--- config.mk ---
export PLATFORM = ihp-sg13g2
export DESIGN_NAME = multicycle_sequencer
export DESIGN_NICKNAME = d
export VERILOG_FILES = /design/src/rtl/core_pkg.sv /design/src/rtl/multicycle_sequencer.sv
export SDC_FILE = /design/constraint.sdc
export NUM_CORES = 1
export LEC_CHECK = 0
export BUFFER_PORTS_ARGS = -buffer_cell sg13g2_buf_2
export CAP_MARGIN = 5
export CORE_MARGIN = 20
export CORE_UTILIZATION = 50
export CTS_CLUSTER_DIAMETER = 150
export DETAILED_ROUTE_END_ITERATION = 7
export HOLD_SLACK_MARGIN = 0.12
export PLACE_DENSITY = 0.79
export SYNTH_ARGS = -nofsm -noshare
export SYNTH_HDL_FRONTEND = slang
export SYNTH_SLANG_ARGS = --single-unit
--- constraint.sdc ---
create_clock -name clk -period 1.36 [get_ports clk]
set_clock_uncertainty 0.2 [all_clocks]
set_input_delay 0.272 -clock clk [delete_from_list [all_inputs] [get_ports clk]]
set_output_delay 0.272 -clock clk [all_outputs]
set_load 0.1 [all_outputs]
--- src/rtl/core_pkg.sv ---
// Shared core definitions: sequencer state/trap encodings and the base opcode set
// recognised by the decoder.
package core_pkg;

  typedef enum logic [2:0] {
    ST_FETCH     = 3'd0,
    ST_DECODE    = 3'd1,
    ST_EXECUTE   = 3'd2,
    ST_MEM       = 3'd3,
    ST_WRITEBACK = 3'd4,
    ST_HALT      = 3'd5,
    ST_TRAP      = 3'd6
  } state_t;

  typedef enum logic [1:0] {
    TRAP_NONE        = 2'd0,
    TRAP_ILLEGAL     = 2'd1,
    TRAP_MEM_TIMEOUT = 2'd2
  } trap_cause_t;

  typedef struct packed {
    logic mem_req;
    logic mem_we;
    logic mem_addr_sel;
    logic ir_en;
    logic pc_en;
    logic rf_we;
    logic halted;
  } strobes_t;

  localparam logic [6:0] OPC_LUI    = 7'b0110111;
  localparam logic [6:0] OPC_AUIPC  = 7'b0010111;
  localparam logic [6:0] OPC_JAL    = 7'b1101111;
  localparam logic [6:0] OPC_JALR   = 7'b1100111;
  localparam logic [6:0] OPC_BRANCH = 7'b1100011;
  localparam logic [6:0] OPC_LOAD   = 7'b0000011;
  localparam logic [6:0] OPC_STORE  = 7'b0100011;
  localparam logic [6:0] OPC_OP_IMM = 7'b0010011;
  localparam logic [6:0] OPC_OP     = 7'b0110011;

  // Decoder helper: true for the nine base opcodes the core executes.
  function automatic logic is_base_opcode(input logic [6:0] opc);
    logic hit_s;
    case (opc)
      OPC_LUI, OPC_AUIPC, OPC_JAL, OPC_JALR, OPC_BRANCH,
      OPC_LOAD, OPC_STORE, OPC_OP_IMM, OPC_OP: hit_s = 1'b1;
      default:                                 hit_s = 1'b0;
    endcase
    return hit_s;
  endfunction

endpackage

--- src/rtl/multicycle_sequencer.sv ---
// Multicycle control sequencer: steps each instruction through fetch, decode,
// execute, optional memory access and writeback, with halt and sticky trap states.
module multicycle_sequencer
  import core_pkg::*;
#(
  parameter int TIMEOUT   = 64,
  parameter int INSTRET_W = 32
) (
  input  logic                 clk,
  input  logic                 rst_n,
  input  logic                 mem_ready,
  input  logic                 dec_valid_op,
  input  logic                 dec_mem_read,
  input  logic                 dec_mem_write,
  input  logic                 dec_reg_write,
  input  logic                 halt_req,
  output logic                 mem_req,
  output logic                 mem_we,
  output logic                 mem_addr_sel,
  output logic                 ir_en,
  output logic                 pc_en,
  output logic                 rf_we,
  output logic [2:0]           state,
  output logic                 halted,
  output logic [1:0]           trap_cause,
  output logic [INSTRET_W-1:0] instret
);

  localparam int WAIT_W = (TIMEOUT > 1) ? $clog2(TIMEOUT) : 1;
  localparam logic [WAIT_W-1:0] WAIT_LAST = WAIT_W'(TIMEOUT - 1);

  state_t                state_r;
  state_t                state_s;
  trap_cause_t           cause_r;
  trap_cause_t           cause_s;
  logic [WAIT_W-1:0]     wait_r;
  logic [WAIT_W-1:0]     wait_s;
  logic [INSTRET_W-1:0]  instret_r;
  logic                  mem_phase_s;
  logic                  timeout_s;
  strobes_t              strb_s;

  // The wait counter only runs while an access is stalled; any completed access or
  // non-memory state leaves it at zero, so every FETCH/MEM entry starts from zero.
  assign mem_phase_s = (state_r == ST_FETCH) || (state_r == ST_MEM);
  assign timeout_s   = mem_phase_s && !mem_ready && (wait_r == WAIT_LAST);

  // State, trap cause and wait counter registers.
  always_ff @(posedge clk) begin
    if (!rst_n) begin
      state_r <= ST_FETCH;
      cause_r <= TRAP_NONE;
      wait_r  <= '0;
    end else begin
      state_r <= state_s;
      cause_r <= cause_s;
      wait_r  <= wait_s;
    end
  end

  // Retired-instruction counter, wraps naturally at its width.
  always_ff @(posedge clk) begin
    if (!rst_n) begin
      instret_r <= '0;
    end else if (state_r == ST_WRITEBACK) begin
      instret_r <= instret_r + INSTRET_W'(1);
    end else begin
      instret_r <= instret_r;
    end
  end

  // Next-state, trap cause and wait counter logic.
  always_comb begin
    state_s = state_r;
    cause_s = cause_r;
    if (mem_phase_s && !mem_ready) begin
      wait_s = wait_r + WAIT_W'(1);
    end else begin
      wait_s = '0;
    end
    case (state_r)
      ST_FETCH, ST_MEM: begin
        // A late mem_ready in the final allowed cycle still completes the access.
        if (mem_ready) begin
          state_s = (state_r == ST_FETCH) ? ST_DECODE : ST_WRITEBACK;
        end else if (timeout_s) begin
          state_s = ST_TRAP;
          cause_s = TRAP_MEM_TIMEOUT;
        end else begin
          state_s = state_r;
        end
      end
      ST_DECODE: begin
        if (dec_valid_op) begin
          state_s = ST_EXECUTE;
        end else begin
          state_s = ST_TRAP;
          cause_s = TRAP_ILLEGAL;
        end
      end
      ST_EXECUTE: begin
        if (dec_mem_read || dec_mem_write) begin
          state_s = ST_MEM;
        end else begin
          state_s = ST_WRITEBACK;
        end
      end
      ST_WRITEBACK, ST_HALT: begin
        if (halt_req) begin
          state_s = ST_HALT;
        end else begin
          state_s = ST_FETCH;
        end
      end
      ST_TRAP: begin
        state_s = ST_TRAP;
      end
      default: begin
        state_s = ST_TRAP;
        cause_s = cause_r;
      end
    endcase
  end

  // Output decode from the current state; everything is held low during reset.
  always_comb begin
    strb_s = '0;
    if (!rst_n) begin
      strb_s = '0;
    end else begin
      case (state_r)
        ST_FETCH: begin
          strb_s.mem_req = 1'b1;
          strb_s.ir_en   = mem_ready;
        end
        ST_MEM: begin
          strb_s.mem_req      = 1'b1;
          strb_s.mem_we       = dec_mem_write;
          strb_s.mem_addr_sel = 1'b1;
        end
        ST_WRITEBACK: begin
          strb_s.pc_en = 1'b1;
          strb_s.rf_we = dec_reg_write;
        end
        ST_HALT, ST_TRAP: begin
          strb_s.halted = 1'b1;
        end
        ST_DECODE, ST_EXECUTE: begin
          strb_s = '0;
        end
        default: begin
          strb_s.halted = 1'b1;
        end
      endcase
    end
  end

  assign mem_req      = strb_s.mem_req;
  assign mem_we       = strb_s.mem_we;
  assign mem_addr_sel = strb_s.mem_addr_sel;
  assign ir_en        = strb_s.ir_en;
  assign pc_en        = strb_s.pc_en;
  assign rf_we        = strb_s.rf_we;
  assign halted       = strb_s.halted;
  assign state        = state_r;
  assign trap_cause   = cause_r;
  assign instret      = instret_r;

endmodule

# Word level (Yosys, flattened, before mapping)
# Cells that the tools add are included.
# word_totals
register_bits,43
in_bits,8
output_inout_bits,44
word_cells,45
# classes
n_addsub,2
n_eq_ne,10
n_mux,17
reduce_logical,12
# op_table
op,count
$add 32x1->32 const B,1
$mux 3,6
$pmux 3 s4,1
$mux 2,5
$mux 7,1
$add 6x1->6 const B,1
$eq 3x2->1 const B,2
$eq 3x3->1 const B,2
$eq 6x6->1 const B,1
$reduce_or 5->1,1
$ne 2x2->1 const B,2
$pmux 2 s2,1
$reduce_and 4->1,1
$reduce_or 2->1,2
$eq 3x1->1 const B,1
$logic_not 3->1,1
$mux 1,3
$ne 3x1->1 const B,1
$logic_and 1x1->1,2
$logic_or 1x1->1,2
$ne 2x1->1 const B,1
$reduce_and 2->1,1
$reduce_bool 2->1,1
$logic_not 1->1,1

# Longest topological paths before layout
# Gate-level depths: netlist (run 1).
# depth
ltp_word,7
depth_mapped,7
depth_no_buf,5

# Worst setup path before layout (run 1)
# Ideal clock, no wire load.
# synth_timing
path_kind,register to output
startpoint,"register state_r[1], in the netlist state[1]"
endpoint,output port mem_we
arrival_ps,2694
required_time_ps,888
setup_slack_ps,-1806
stages_incl_launch_ff,5
n_path_buf,1
cell_sequence,dfrbpq_1 buf_1 inv_1 nor4_1 and2_1
# synth_between
elab_chain_len,3
# synth_lines
element,line,rtl
start: declaration,multicycle_sequencer.sv:32,state_t state_r;
start signal: assignment,multicycle_sequencer.sv:55,state_r <= state_s;
$eq 3x2->1,multicycle_sequencer.sv:131,case (state_r)
$mux 2,multicycle_sequencer.sv:131,
$mux 7,multicycle_sequencer.sv:128,if (!rst_n) begin
end: declaration,multicycle_sequencer.sv:18,"output logic mem_we,"
# Every way passes these cells.

# Final worst setup path (run 1)
# layout_timing
startpoint,"register state_r[1], in the netlist state[1]"
endpoint,"register instret_r[9], in the netlist instret[9]"
# layout_between
elab_chain_len,1
# layout_lines
element,line,rtl
$eq 3x3->1,multicycle_sequencer.sv:65,end else if (state_r == ST_WRITEBACK) begin
end signal: assignment,multicycle_sequencer.sv:66,instret_r <= instret_r + INSTRET_W'(1);
end signal: assignment,multicycle_sequencer.sv:68,instret_r <= instret_r;
end: declaration,multicycle_sequencer.sv:38,logic [INSTRET_W-1:0] instret_r;
# Every way passes these cells.
# A chain may end at the register's enable or synchronous reset.

==> results of run 1 <==
## synth_stat cells, drive strengths merged, types with 3 or more instances
library cell,number
buf,10
and4,4
nand4,18
and3,4
or3,3
nor4,8
nand2,15
and2,12
o21ai,6
nand3,12
a21oi,5
xor2,20
nor3,16
nor2,46
dfrbpq,43
inv,9
mux2,5
xnor2,11
## report_power, final
group	switching (mW)	internal [mW]
Clock	0.294	0.271
Combinational	0.561	0.405
Sequential	0.0267	1.79
Total	0.882	2.46
## worst max-delay path by stage
stage                     slack [ns]                        to                    start
after floorplan                -0.73                    mem_we    state[1]$_SDFFE_PN0P_
after global placement         -0.05   instret[9]$_SDFFE_PN0P_  instret[0]$_SDFFE_PN0P_
after detailed placement       -0.06  instret[26]$_SDFFE_PN0P_  instret[9]$_SDFFE_PN0P_
after CTS                      -0.11                     rf_we    state[1]$_SDFFE_PN0P_
after global routing           -0.19  instret[15]$_SDFFE_PN0P_    state[1]$_SDFFE_PN0P_
final                          -0.13   instret[9]$_SDFFE_PN0P_    state[1]$_SDFFE_PN0P_
## what timing repair did
item,4_1_cts,5_1_grt
hold buffers,4,0
endpoints found under the setup margin,24,40
pin swaps,19,15
gates resized for setup,18,9
hold endpoints to repair,4,0
setup buffers,9,6
## logic make-up after synthesis
logic type             count (synthesis)
flip-flops                            43
other                                  1
multiplexers                           5
XOR/XNOR                              31
buffers and inverters                 19
AND/OR/NAND/NOR                      143
AO/OA/AOI/OAI                         13
## metal layers
metal / track usage, % / routed length (um) / vias up
Metal1: - / - / 1210
Metal4: 0.297 / 150 / 0
Metal2: 18.9 / 5020 / 1006
Metal5: 0 / 0 / -
Metal3: 11.3 / 3900 / 36
## through the flow
| stage | hold slack, ns | total power [mW] | utilization, % | area [um^2] | setup WS (ns) |
|---|---|---|---|---|---|
| 2_1_floorplan | 0.0647 | 2.38 | - | 4700 | -0.728 |
| 3_3_place_gp | 0.0830 | 2.62 | 72.6 | 5780 | -0.0458 |
| 4_1_cts | 0.129 | 3.33 | 77.6 | 6190 | -0.114 |
| 6_report | 0.136 | 3.35 | 78.6 | 6260 | -0.134 |
| 3_5_place_dp | 0.0981 | 2.63 | 72.6 | 5780 | -0.0612 |
| 5_1_grt | 0.155 | 3.46 | 78.6 | 6260 | -0.192 |
## registers in the layout, summed over array words and instances, names as in the netlist
name        cells
instret        32
wait_r          6
state           3
trap_cause      2
## worst max-delay path, cell delays in order, from the launching register on
cell	delay (ns)
dfrbpq_2	0.20
or2_2	0.16
buf_8	0.09
nor4_2	0.17
buf_2	0.16
buf_8	0.09
nand4_1	0.12
xor2_1	0.12
nor2_1	0.05
## layout make-up
type / instances / area, um^2
flip-flops and latches: 43 / 2160
tie cells: 43 / 312
repair buffers: 126 / 1460
clock buffers: 11 / 145
clock inverters: 5 / 27.2
fillers: 341 / 1710
multi-input cells: 192 / 2090
inverters: 9 / 65.3
==> run_results.csv, run 1 <==
group,metric,value,unit
outcome,status,"finished, violations left",
outcome,violations,"setup timing",
critical_path,crit_fanout,5,
critical_path,arrival,1.40,ns
synth,ys_warn_count,1,
floorplan,rows,23,
route,ant_nets,0,
route,drt-total-wl,9070,um
floorplan,die-width,132,um
cts,tritoncts,"built",
timing,slew_headroom,90.6,%
layout,syn_to_final_growth,48.4,%
timing,finalMaxSlewViolations,0,
cts,cts_sinks,43,
min_path,hold_depth,2,
synth,synth.distinct_cells,28,
synth,synth-xor-area-share,10.7,%
layout,mostFrequentLayoutCell,"buf_2",
synth,ys_seq_elements,43,
synth,yosys.area_share.simple,31.0,%
critical_path,critPathKind,"reg -> reg",
synth,synth_compound_area_share,2.97,%
global_route,grt_pass1_vias,2380,
timing,rsz0062_at_grt,"true",
placed_design,port_buffers,51,
global_route,grt_max_degree,9,
timing,finalCritPeriodShare,110,%
route,drc,0,
global_route,grt_pass1_wl,14500,um
global_route,grt_use_total,7.37,%
cts,numCtsBuffers,9,
critical_path,cp-start-kind,"flop",
critical_path,timing.rr.start,"state[1]$_SDFFE_PN0P_",
pwr,vdd_drop_max,3370,uV
timing,fanout_violations,0,
floorplan,start_util,52.9,%
timing,max_freq,669,MHz
layout,diodes,0,
critical_path,crit_required,1.26,ns
critical_path,cp-end-kind,"flop",
min_path,hold_end,"instret[26]$_SDFFE_PN0P_",
synth,synth_seq_area_share,49.9,%
floorplan,chipHeight,132,um
route,wire_per_inst,21.1,um
timing,timing.final.ws_setup,-0.134,ns
critical_path,r2r_cells,8,
route,num_vias,2252,
layout,final_cell_mix,"buf_2 (59), buf_1 (48), nor2_1 (44)",
floorplan,core_area,0.00797,mm^2
global_route,overflow,0,
synth,yosys.area.top_type,"dfrbpq_1",
synth,syn_avg_cell_area,16.6,um^2
cts,path_clk_slew,0.05,ns
cts,clock_path_buffers,2,
synth,synth_comb_area_leader,"simple AND/OR/NAND/NOR gates",
synth,synth.area.top_cells,"dfrbpq_1 (50%), nor2_1 (7.9%), xor2_1 (6.9%)",
min_path,hold_class,"reg -> reg",
timing,min_period,1.49,ns
synth,netlist.area_leader.share,49.9,%
route,dr.pass1.iters,4,
pwr,p_leak,153,nW
floorplan,tap_cells,0,
global_route,grt_antenna_before_repair,0,
timing,worst_slew_pin_slew,0.235,ns
route,via_per_inst,5.25,
timing,setup-tns-final,-2.77,ns
critical_path,r2r_end,"instret[9]$_SDFFE_PN0P_",
synth,netlist_area,0.00422,mm^2
synth,synthMuxAreaShare,2.15,%
pwr,power.density,534,mW/mm^2
job,drv_cap,0,
layout,final_cells,429,
cts,root_buffer,"buf_4",
synth,synth_ff_type,"dfrbpq_1",
synth,syn-instance-count,255,
placed_design,dp_hpwl,6990,um
cts,htree_levels,3,
route,drt_iter0_markers,95,
layout,nNetsFinal,432,
floorplan,io-pin-count,52,
timing,finalHoldViolations,0,
critical_path,ff2ff_setup_slack,-0.13,ns
floorplan,die_area,0.0174,mm^2
timing,setup_viol,34,
placed_design,placed_cells,395,
min_path,min-delay-start,"instret[26]$_SDFFE_PN0P_",
placed_design,gp_congestion,0.498,
cts,clock_latency,0.23,ns
layout,drive_gt1_share,32.9,%
Power figures use the tool's default switching activity.
==> run 2, diff against run 1 <==
clock period = 1.3 ns   (was 1.36 ns; I/O delays follow)
==> run 2 against run 1 <==
Effect of this change: the run still ends with setup timing unresolved; hold slack lost 0.011 ns; combinational power increased by 17%; flip-flop and latch count is the same; final cell count grew 4.2%; die area did not move; critical endpoint is now instret[26]$_SDFFE_PN0P_; setup slack got worse by 0.053 ns; total power is 8.7% higher.
==> run_results.csv, run 2 (synthesized netlist as in run 1, its figures left out) <==
group,metric,value,unit
floorplan,rows,23,
floorplan,core_area,0.00797,mm^2
route,metal2Wirelength,5650,um
pwr,vdd_drop_max,4190,uV
floorplan,chipHeight,132,um
route,drc,0,
global_route,grt_pass1_vias,2371,
timing,finalMaxSlewViolations,0,
route,ant_nets,0,
timing,finalHoldViolations,0,
layout,finalCoreUtilization,82.3,%
layout,diodes,0,
critical_path,crit_required,1.20,ns
global_route,overflow,0,
critical_path,critical-path-top-delay-family,"simple AND/OR/NAND/NOR gates",
layout,final_cells,447,
critical_path,critical-path-max-stage-delay,0.20,ns
pwr,combPwrFrac,31.0,%
layout,final_cell_mix,"buf_1 (59), buf_2 (56), tiehi (43)",
cts,path_clk_slew,0.05,ns
cts,tritoncts,"built",
floorplan,die-width,132,um
timing,worst_slew_pin_slew,0.263,ns
floorplan,die_area,0.0174,mm^2
min_path,hold_end,"trap_cause[0]$_SDFFE_PN0P_",
cts,clock_path_buffers,2,
layout,nNetsFinal,450,
timing,finalCritPeriodShare,114,%
layout,syn_to_final_growth,55.4,%
placed_design,gp_congestion,0.522,
route,wl_metal4,633,um
pwr,p_sw_share,27.3,%
cts,numCtsBuffers,9,
critical_path,crit_fanout,3,
cts,root_buffer,"buf_4",
critical_path,startpoint,"state[1]$_SDFFE_PN0P_",
critical_path,timing.rr.start,"state[1]$_SDFFE_PN0P_",
critical_path,cp-end-kind,"flop",
pwr,p_leak,148,nW
route,dr.pass1.iters,4,
timing,slew_headroom,89.5,%
global_route,grt_max_degree,9,
cts,clock_latency,0.23,ns
floorplan,tap_cells,0,
timing,fanout_violations,0,
route,drt_iter0_markers,190,
timing,min_period,1.49,ns
global_route,grt_antenna_before_repair,0,
route,via_per_inst,5.57,
critical_path,path_common_cell,"buf_1",
route,dr_wl_metal3,4330,um
global_route,grt_use_total,7.52,%
critical_path,arrival,1.38,ns
pwr,pwr-share-clk,16.7,%
outcome,status,"finished, violations left",
global_route,grt_pass1_wl,14800,um
placed_design,dp_hpwl,7080,um
placed_design,placed_cells,399,
critical_path,r2r_end,"instret[26]$_SDFFE_PN0P_",
job,drv_cap,0,
critical_path,ff2ff_setup_slack,-0.19,ns
min_path,hold_depth,2,
layout,drive_gt1_share,35.3,%
timing,timing.final.ws_setup,-0.187,ns
pwr,p_seq_share,52.3,%
route,wire_per_inst,23.7,um
min_path,min-delay-start,"trap_cause[0]$_SDFFE_PN0P_",
floorplan,start_util,52.9,%
outcome,violations,"setup timing",
pwr,internal-power,2.65,mW
timing,rsz0062_at_grt,"true",
cts,htree_levels,3,
min_path,hold_class,"reg -> reg",
floorplan,io-pin-count,52,
critical_path,critPathKind,"reg -> reg",
critical_path,worst_path_max_delay_cell,"dfrbpq_2",
timing,setup-tns-final,-2.73,ns
placed_design,port_buffers,51,
layout,largest_register_ffs,32,
route,highest_layer,"Metal4",
timing,setup_viol,32,
route,num_vias,2490,
route,drt-total-wl,10600,um
critical_path,cp-start-kind,"flop",
timing,max_freq,672,MHz
critical_path,r2r_cells,8,
critical_path,path_buf_inv,3,
layout,mostFrequentLayoutCell,"buf_1",
cts,cts_sinks,43,
pwr,power.density,555,mW/mm^2
critical_path,path_cells,"or2_1, buf_4, buf_1, nor4_2, nand3_1, buf_1, or3_1, a21oi_1",
pwr,switchingPower,0.991,mW
run 2: power by group through the flow:
| stage | combinational (mW) | clock (mW) | sequential, mW |
|---|---|---|---|
| 4_1_cts | 0.965 | 0.611 | 1.90 |
| 5_1_grt | 1.18 | 0.666 | 1.90 |
| 2_1_floorplan | 0.404 | 0 | 2.08 |
| 3_5_place_dp | 0.837 | 0 | 1.92 |
| 3_3_place_gp | 0.825 | 0 | 1.91 |
| 6_report | 1.13 | 0.609 | 1.90 |
run 2: metal layers:
layer,GRT usage (%),vias to the layer above
Metal5,0,-
Metal4,0.108,0
Metal3,11.4,114
Metal2,19.7,1125
Metal1,-,1251
run 2: repair_timing:
item | CTS | global route
setup buffers | 13 | 21
cloned | 0 | 0
hold endpoints to repair | 4 | 0
endpoints found under the setup margin | 40 | 43
pin swaps | 22 | 28
gates resized for setup | 28 | 28
hold buffers | 3 | 0
run 2: worst max-delay path by stage:
stage / cells after the start / slack, ns / endpoint
after floorplan: 4 / -0.78 / mem_we
after detailed placement: 6 / -0.13 / instret[21]$_SDFFE_PN0P_
final: 8 / -0.19 / instret[26]$_SDFFE_PN0P_
after global placement: 6 / -0.03 / instret[31]$_SDFFE_PN0P_
after CTS: 4 / -0.12 / mem_req
after global routing: 8 / -0.25 / instret[26]$_SDFFE_PN0P_
run 2: worst reg2reg max path, stage by stage (launching register included):
cell	delay (ns)
dfrbpq_2	0.20
or2_1	0.13
buf_4	0.09
buf_1	0.07
nor4_2	0.15
nand3_1	0.17
buf_1	0.11
or3_1	0.15
a21oi_1	0.09
run 2: final cells by class:
type | instances | area [um^2]
timing repair buffer | 144 | 1720
tie | 43 | 312
sequential | 43 | 2160
clock inverter | 5 | 27.2
multi-input combinational | 192 | 2120
clock buffer | 11 | 145
inverter | 9 | 68.9
fill | 294 | 1410
run 2: per-stage QoR:
stage               hold WS, ns  area [um^2]  total power, mW  setup WS [ns]
finish                    0.125         6560             3.64         -0.187
CTS                       0.123         6290             3.47         -0.125
floorplan                0.0647         4720             2.49         -0.776
detailed placement       0.0788         5830             2.75         -0.130
global route              0.146         6560             3.75         -0.254
global placement         0.0849         5830             2.74        -0.0339
